==> config.mk <==
export PLATFORM = ihp-sg13g2
export DESIGN_NAME = cdb_arbiter
export DESIGN_NICKNAME = d
export VERILOG_FILES = /design/src/rtl/cdb_arbiter_pkg.sv /design/src/rtl/cdb_arbiter_rr_pick.sv /design/src/rtl/cdb_arbiter.sv
export SDC_FILE = /design/constraint.sdc
export NUM_CORES = 1
export LEC_CHECK = 0
export BUFFER_PORTS_ARGS = -buffer_cell sg13g2_buf_2
export CAP_MARGIN = 20
export CORE_MARGIN = 18
export CORE_UTILIZATION = 55
export DETAILED_ROUTE_END_ITERATION = 8
export PLACE_DENSITY = 0.85
export RECOVER_POWER = 50
export SYNTH_ARGS = -nofsm -noshare
export SYNTH_HDL_FRONTEND = slang
export SYNTH_SLANG_ARGS = --single-unit
==> constraint.sdc <==
create_clock -name clk -period 1.9 [get_ports clk]
set_clock_uncertainty 0.2 [all_clocks]
set_input_delay 0.38 -clock clk [delete_from_list [all_inputs] [get_ports clk]]
set_output_delay 0.38 -clock clk [all_outputs]
set_load 0.005 [all_outputs]
==> src/rtl/cdb_arbiter_pkg.sv <==
// Shared types and helpers for the common-data-bus arbiter.
// Contents: bus payload widths, the cdb_t payload struct, and rr_next,
//           the wrapped increment used for round-robin pointers.
package cdb_arbiter_pkg;

    localparam int unsigned RSV_ID_W = 6;
    localparam int unsigned DATA_W   = 32;
    localparam int unsigned CDB_W    = RSV_ID_W + DATA_W;

    typedef struct packed {
        logic [RSV_ID_W-1:0] rsv_id;
        logic [DATA_W-1:0]   data;
    } cdb_t;

    // Next pointer after winner w in an n-entry ring.
    function automatic int unsigned rr_next(input int unsigned w, input int unsigned n);
        return (w == n - 32'd1) ? 32'd0 : w + 32'd1;
    endfunction

endpackage

==> src/rtl/cdb_arbiter_rr_pick.sv <==
// Combinational rotate-priority picker: first set bit of req at or above
// ptr, wrapping at N_REQ.
// Ports: req   - request vector
//        ptr   - search start index (0..N_REQ-1)
//        grant - one-hot winner
//        idx   - winner index
//        any   - at least one request set
module rr_pick #(
    parameter  int unsigned N_REQ = 4,
    localparam int unsigned ID_W  = $clog2(N_REQ)
) (
    input  logic [N_REQ-1:0] req,
    input  logic [ID_W-1:0]  ptr,
    output logic [N_REQ-1:0] grant,
    output logic [ID_W-1:0]  idx,
    output logic             any
);

    // Explicit wrap keeps the candidate index inside 0..N_REQ-1 for any N_REQ.
    always_comb begin
        int unsigned c;
        c     = 32'd0;
        grant = '0;
        idx   = '0;
        any   = 1'b0;
        for (int unsigned k = 0; k < N_REQ; k++) begin
            c = 32'(ptr) + k;
            if (c >= N_REQ) begin
                c = c - N_REQ;
            end
            if (!any && req[ID_W'(c)]) begin
                any               = 1'b1;
                grant[ID_W'(c)]   = 1'b1;
                idx               = ID_W'(c);
            end
        end
    end

endmodule

==> src/rtl/cdb_arbiter.sv <==
// Common data bus arbiter: one holding register per result producer and a
// round-robin pick that drives one registered result onto the CDB per cycle.
// Ports: clk, rst (sync, active-high)
//        req_valid/req_data/req_ready - per-requester result handshake
//        flush     - drop every pending result
//        cdb_valid/cdb/grant_id       - registered bus broadcast
//        busy      - any holding register occupied
// Build option: CDB_ARB_PRIO0_EN gives requester 0 absolute priority;
//               the others then share round-robin.
module cdb_arbiter
    import cdb_arbiter_pkg::*;
#(
    parameter  int unsigned N_REQ = 4,
    localparam int unsigned ID_W  = $clog2(N_REQ)
) (
    input  logic                   clk,
    input  logic                   rst,
    input  logic [N_REQ-1:0]       req_valid,
    input  logic [N_REQ*CDB_W-1:0] req_data,
    output logic [N_REQ-1:0]       req_ready,
    input  logic                   flush,
    output logic                   cdb_valid,
    output logic [CDB_W-1:0]       cdb,
    output logic [ID_W-1:0]        grant_id,
    output logic                   busy
);

    logic [N_REQ-1:0] hold_valid;
    cdb_t             hold_data [N_REQ];
    logic [ID_W-1:0]  rr_ptr;

    logic [N_REQ-1:0] pick_req;
    logic [N_REQ-1:0] pick_grant;
    logic [ID_W-1:0]  pick_idx;
    logic             pick_any;

    logic [N_REQ-1:0] grant;
    logic [ID_W-1:0]  win;
    logic             any_grant;
    logic             ptr_adv;

    rr_pick #(.N_REQ(N_REQ)) u_pick (
        .req   (pick_req),
        .ptr   (rr_ptr),
        .grant (pick_grant),
        .idx   (pick_idx),
        .any   (pick_any)
    );

`ifdef CDB_ARB_PRIO0_EN
    // Requester 0 overrides the ring and leaves the pointer untouched.
    assign pick_req = {hold_valid[N_REQ-1:1], 1'b0};

    always_comb begin
        grant     = pick_grant;
        win       = pick_idx;
        any_grant = pick_any;
        ptr_adv   = pick_any;
        if (hold_valid[0]) begin
            grant     = N_REQ'(1);
            win       = '0;
            any_grant = 1'b1;
            ptr_adv   = 1'b0;
        end
    end
`else
    assign pick_req  = hold_valid;
    assign grant     = pick_grant;
    assign win       = pick_idx;
    assign any_grant = pick_any;
    assign ptr_adv   = pick_any;
`endif

    // A granted entry always drains this cycle, so it may reload at once.
    assign req_ready = {N_REQ{~rst & ~flush}} & (~hold_valid | grant);
    assign busy      = |hold_valid;

    // Holding registers, pointer and bus output register.
    always_ff @(posedge clk) begin
        if (rst) begin
            hold_valid <= '0;
            for (int unsigned i = 0; i < N_REQ; i++) begin
                hold_data[i] <= '0;
            end
            rr_ptr    <= '0;
            cdb_valid <= 1'b0;
            cdb       <= '0;
            grant_id  <= '0;
        end else if (flush) begin
            hold_valid <= '0;
            cdb_valid  <= 1'b0;
        end else begin
            for (int unsigned i = 0; i < N_REQ; i++) begin
                if (req_valid[i] && req_ready[i]) begin
                    hold_valid[i] <= 1'b1;
                    hold_data[i]  <= req_data[i*CDB_W +: CDB_W];
                end else if (grant[i]) begin
                    hold_valid[i] <= 1'b0;
                end
            end
            cdb_valid <= any_grant;
            if (any_grant) begin
                cdb      <= hold_data[win];
                grant_id <= win;
            end
            if (ptr_adv) begin
                rr_ptr <= ID_W'(rr_next(32'(win), N_REQ));
            end
        end
    end

endmodule

Word level (Yosys, flattened, before mapping)
Memories as Yosys holds them, arrays and structs flattened. A register that Yosys moved wholly into a read port is not among the register bits.
Cells that the tools add are included.
- add/sub/neg operators: 8
- magnitude comparators: 12
- equal/unequal tests: 1
- multiplexer cells: 63
- bitwise gates (word level): 13
- reductions and logical operators: 21
- operators by type and width (cell ; number):
    $mux 38 ; 4
    $mux 1 ; 38
    $mux 2 ; 9
    $mux 4 ; 4
    $or 4x4->4 ; 4
    $lt 2x3->1 const B ; 4
    $logic_and 1x1->1 ; 11
    $ge 3x3->1 const B ; 3
    $bmux 1 s2 ; 4
    $demux 1 s2 ; 4
    $ge 2x1->1 const B ; 4
    $reduce_bool 2->1 ; 4
    $sub 2x1->2 const B ; 4
    $add 2x2->3 const B ; 2
    $and 4x4->4 ; 1
    $not 4->4 ; 1
    $or 1x1->1 ; 4
    $reduce_or 4->1 ; 1
    $add 2x1->3 const B ; 1
    $ge 2x3->1 const B ; 1
    $logic_not 1->1 ; 3
    $add 2x1->2 const B ; 1
    $eq 2x2->1 const B ; 1
    $not 1->1 ; 2
    3 further kinds ; 3
- register bits: 9
- RAM bits: 152
- input port bits: 159
- memories kept: 1
- memories (name ; words ; bits a word ; read ports ; clocked after memory_dff ; wr ports ; line ; text):
    hold_data ; 4 ; 38 ; 1 ; 1 ; 4 ; cdb_arbiter.sv:29 ; cdb_t hold_data [N_REQ];

Longest topological paths before layout
- word-level depth: 22
- mapped depth: 10
- mapped depth without buffers: 6

By module
From an unflattened synthesis, not the netlist that was laid out.
- cells, all modules: 888
- area total of the unflattened synthesis: 18350.8 µm²
- by module, submodules not included (module ; instances ; cells an instance ; area an instance (µm²)):
    cdb_arbiter ; 1 ; 856 ; 18038.8
    rr_pick ; 1 ; 32 ; 312.1

Least setup slack after synthesis
OpenSTA, ideal clock, no wires.
- path kind: input port to flip-flop
- start point: input rst
- end point: memory hold_data[1][17] (netlist bit)
- setup time: 0.122 ns
- arrival time: 1.212 ns
- required time: 1.578 ns
- slack: 0.366 ns
- stages on the path: 8
- path buffers: 4
- cells stage by stage: buf_1 or2_1 buf_1 nor2_2 nand2_1 buf_4 buf_8 mux2_1
- RTL lines (item ; line ; text):
    start, declared ; cdb_arbiter.sv:17 ; input logic rst,
    end, declared ; cdb_arbiter.sv:29 ;

Worst setup path in the final report
- start point: register rr_ptr[0]
- end point: output req_ready[0]
- word-level cells in the longest chain between the ends: 16
- elaborated cells on any way between the ends: 61
- those cells by class: 7 x add/sub; 12 x order compare; 27 x mux; 5 x bitwise; 10 x reduce/logical
- RTL lines (item ; line ; text):
    start, declared ; cdb_arbiter.sv:30 ; logic [ID_W-1:0] rr_ptr;
    start signal, assigned ; cdb_arbiter.sv:107 ; rr_ptr <= ID_W'(rr_next(32'(win), N_REQ));
    branches (longest 13 deep; another with $add 2x1->3) ; -- ;
    $mux 4 * ; cdb_arbiter_rr_pick.sv:31 ; if (!any && req[ID_W'(c)]) begin
    $or 4x4->4 * ; cdb_arbiter.sv:75 ; assign req_ready = {N_REQ{~rst & ~flush}} & (~hold_valid | grant);
    $and 4x4->4 * ; cdb_arbiter.sv:75 ;
    end, declared ; cdb_arbiter.sv:20 ; output logic [N_REQ-1:0] req_ready,
Mark *: on every way between the ends. The select of a mux whose other input is x is not followed.

==> impl_metrics.tcl <==
set metrics [dict create \
    crit_family "compound AO/OA/AOI/OAI gates" \
    antenna-diode-count 0 \
    synth_area_leaders "dfrbpq_1 (56%), mux2_1 (16%), o21ai_1 (5.2%)" \
    initialDrtViolationCount 565 \
    busiest_layer "Metal2" \
    io_buffers 204 \
    cts_root_buf "buf_8" \
    max_freq_ghz 0.540 \
    hold_viol_final 0 \
    layout.cells.non_filler 1573 \
    crit_path_start_kind "flop" \
    fin_crit_sh_pct 97.4 \
    reg2regPathDepth 10 \
    swShare_pct 17.1 \
    path_max_fanout 7 \
    gp_congestion 0.549 \
    drt.antenna.violating_nets 0 \
    whs_ns 0.0175 \
    worstReg2RegStart "rr_ptr[0]" \
    cts_buffer_depth 3 \
    seq_power_share_pct 55.4 \
    yosysTopAreaCell "dfrbpq_1" \
    crit_type "flop to primary output" \
    grt_usage_pct 12.8 \
    antenna_found_initial 0 \
    n_tap_cell 0 \
    path_common_cell "buf_2" \
    syn_to_final_growth_pct 41.6 \
    routed_wl_um 44800 \
    vias 8654 \
    grt_overflow 0 \
    nets 1727 \
    dp_hpwl_um 30300 \
    cp-startpoint "rr_ptr[0]" \
    start_util_pct 56.6 \
    drc 0 \
    gr-usage-metal4_pct 1.49 \
    hp-class "primary input to flop" \
    rows 46 \
    critPathRequiredTime_ns 1.32 \
    report.final.setup_viol 0 \
    drive_above_1_share_pct 16.0 \
    vdd_drop_max_uv 7500 \
    relSlewSlack_pct 85.2 \
    grt_max_degree 17 \
    p_int_uw 9010 \
    die_area_mm2 0.0460 \
    pwr_density_cell_mw_per_mm2 438 \
    yosys-top-cells-count "dfrbpq_1 (199), mux2_1 (153), nand2_1 (105), o21ai_1 (101), inv_1 (86)" \
    globalRoutemetal3Util_pct 18.8 \
    syn_avg_cell_area_um2 18.9 \
    worst_slack_ns 0.0498 \
    first_pass_iters 4 \
    die_width_um 214 \
    cts_made_buffers 49 \
    path_depth 6 \
    worst-slew-pin-transition_ns 0.370 \
    synth-seq-cells 199 \
    cts_tree "done" \
    h-tree-depth 5 \
    min_path_cells 3 \
    synth.cell_area_mm2 0.0175 \
    dp_slack_ns 0.0646 \
    die_h_um 214 \
    synth_cell_types 26 \
    crit_slowest_cell "dfrbpq_2" \
    run_status "finished with violations" \
    combinationalPowerShare_pct 9.2 \
    power_switching_uw 1850 \
    failed_checks "max-fanout violations" \
    synth_cells 928 \
    clkSinkCount 199 \
    fin_tns_setup_ns 0 \
    power_uw 10900 \
    max_stage_delay_ns 0.21 \
    path_buf_inv 2 \
    min_period_ns 1.85 \
    yosys.cell_count.top_type "dfrbpq_1" \
    drv_fanout 1 \
    wl_per_cell_um 28.5 \
    grt_util_metal2_pct 32.8 \
    crit_chain "buf_2 -> nand2_1 -> a22oi_1 -> o21ai_1 -> nor2b_2 -> buf_2" \
    netlist.area_leader.share_pct 55.7 \
    first_global_vias 8749 \
    worstSkewPairLatency_ns 0.38 \
    cp.arrival_ns 1.27 \
    yosysWarnings 1 \
    end_kind "primary output" \
    yosysSeqAreaShare_pct 55.7 \
    hp-start "req_data[119]" \
    synth_top_flop_cell "dfrbpq_1" \
    p_leak_uw 0.606 \
    grt_pass1_wl_um 65500 \
    drv_cap 0 \
    core_mm2 0.0310 \
    io_pins 205 \
    placed_cells 1361 \
    cts.clk_slew.worst_paths_ns 0.03 \
    final-max-slew-violation-count 0 \
    p_clk_share_pct 35.4 \
    viasPerCell 5.50 \
]
[final timing paths]
kind                                          to  slack, ns
worst min-delay path             hold_data[3][5]       0.02
worst max-delay path                req_ready[0]       0.05
worst min register to register  hold_data[3][35]       0.08
worst max register to register   hold_data[0][4]       0.05
[power groups by stage]
stage	Clock, uW	Combinational (uW)	Sequential (uW)
floorplan	0	513	6040
global placement	0	757	6060
detailed placement	0	774	6060
CTS	3810	968	6010
global route	4020	1080	6030
finish	3840	1000	6020
[cells in the final DEF, fill, tap and decap left out, types with 2 or more instances in the layout]
master / n
a21oi_1: 31
a21oi_2: 2
a221oi_1: 3
a22oi_1: 22
buf_1: 113
buf_16: 16
buf_2: 179
buf_4: 5
buf_8: 40
dfrbpq_1: 197
dfrbpq_2: 2
dlygate4sd3_1: 151
inv_1: 92
mux2_1: 153
nand2_1: 105
nand2_2: 2
nand2b_1: 4
nor2_1: 48
nor2b_1: 80
nor2b_2: 2
nor3_1: 17
o21ai_1: 101
or2_1: 4
tiehi: 199
[cell type report]
class                      instances  area [um^2]
clock buffer                      49         1500
clock inverter                     7         38.1
fill                            1121         6160
inverter                          86          470
multi-input combinational        578         6440
sequential                       199         9750
tie                              199         1440
timing repair buffer             455         5150
[cells by family (layout without fill, tap and decap cells)]
| kind of cell | count (synthesis) | after routing | synth area share [%] |
|---|---|---|---|
| flip-flops | 199 | 199 | 55.7 |
| AND/OR/NAND/NOR | 266 | 266 | 12.3 |
| AO/OA/AOI/OAI | 159 | 159 | 8.58 |
| buffers and inverters | 150 | 597 | 7.54 |
| other | 1 | 199 | 0.0414 |
| multiplexers | 153 | 153 | 15.8 |
[metrics by stage]
step / cell area (um^2) / util [%]
after global placement: 20800 / 67.1
after global routing: 24800 / 80.1
after detailed placement: 20800 / 67.1
final: 24800 / 80.1
after floorplan: 19000 / -
after CTS: 24800 / 80.0
[per-layer routing]
metal	wire length [um]	part of all wire, %
Metal5	8	0.018
Metal3	18400	41
Metal4	3350	7.5
Metal2	23100	52
[registers in the layout (all words and copies together) (netlist names)]
| name | cells |
|---|---|
| cdb | 38 |
| hold_valid | 4 |
| grant_id | 2 |
| hold_data | 152 |
| cdb_valid | 1 |
| rr_ptr | 2 |
[tightest hold or removal path: stages]
cell and delay (ns):
buf_2 0.06, inv_1 0.04, o21ai_1 0.07
[what timing repair did]
action / CTS / global route
hold buffers: 148 / 3
endpoints found under the hold margin: 148 / 3
gates resized for setup: 2 / 9
setup buffers: 2 / 3
setup endpoints to repair: 3 / 13
pin swaps: 2 / 3
Note: power is estimated with default switching activity, not from simulation.
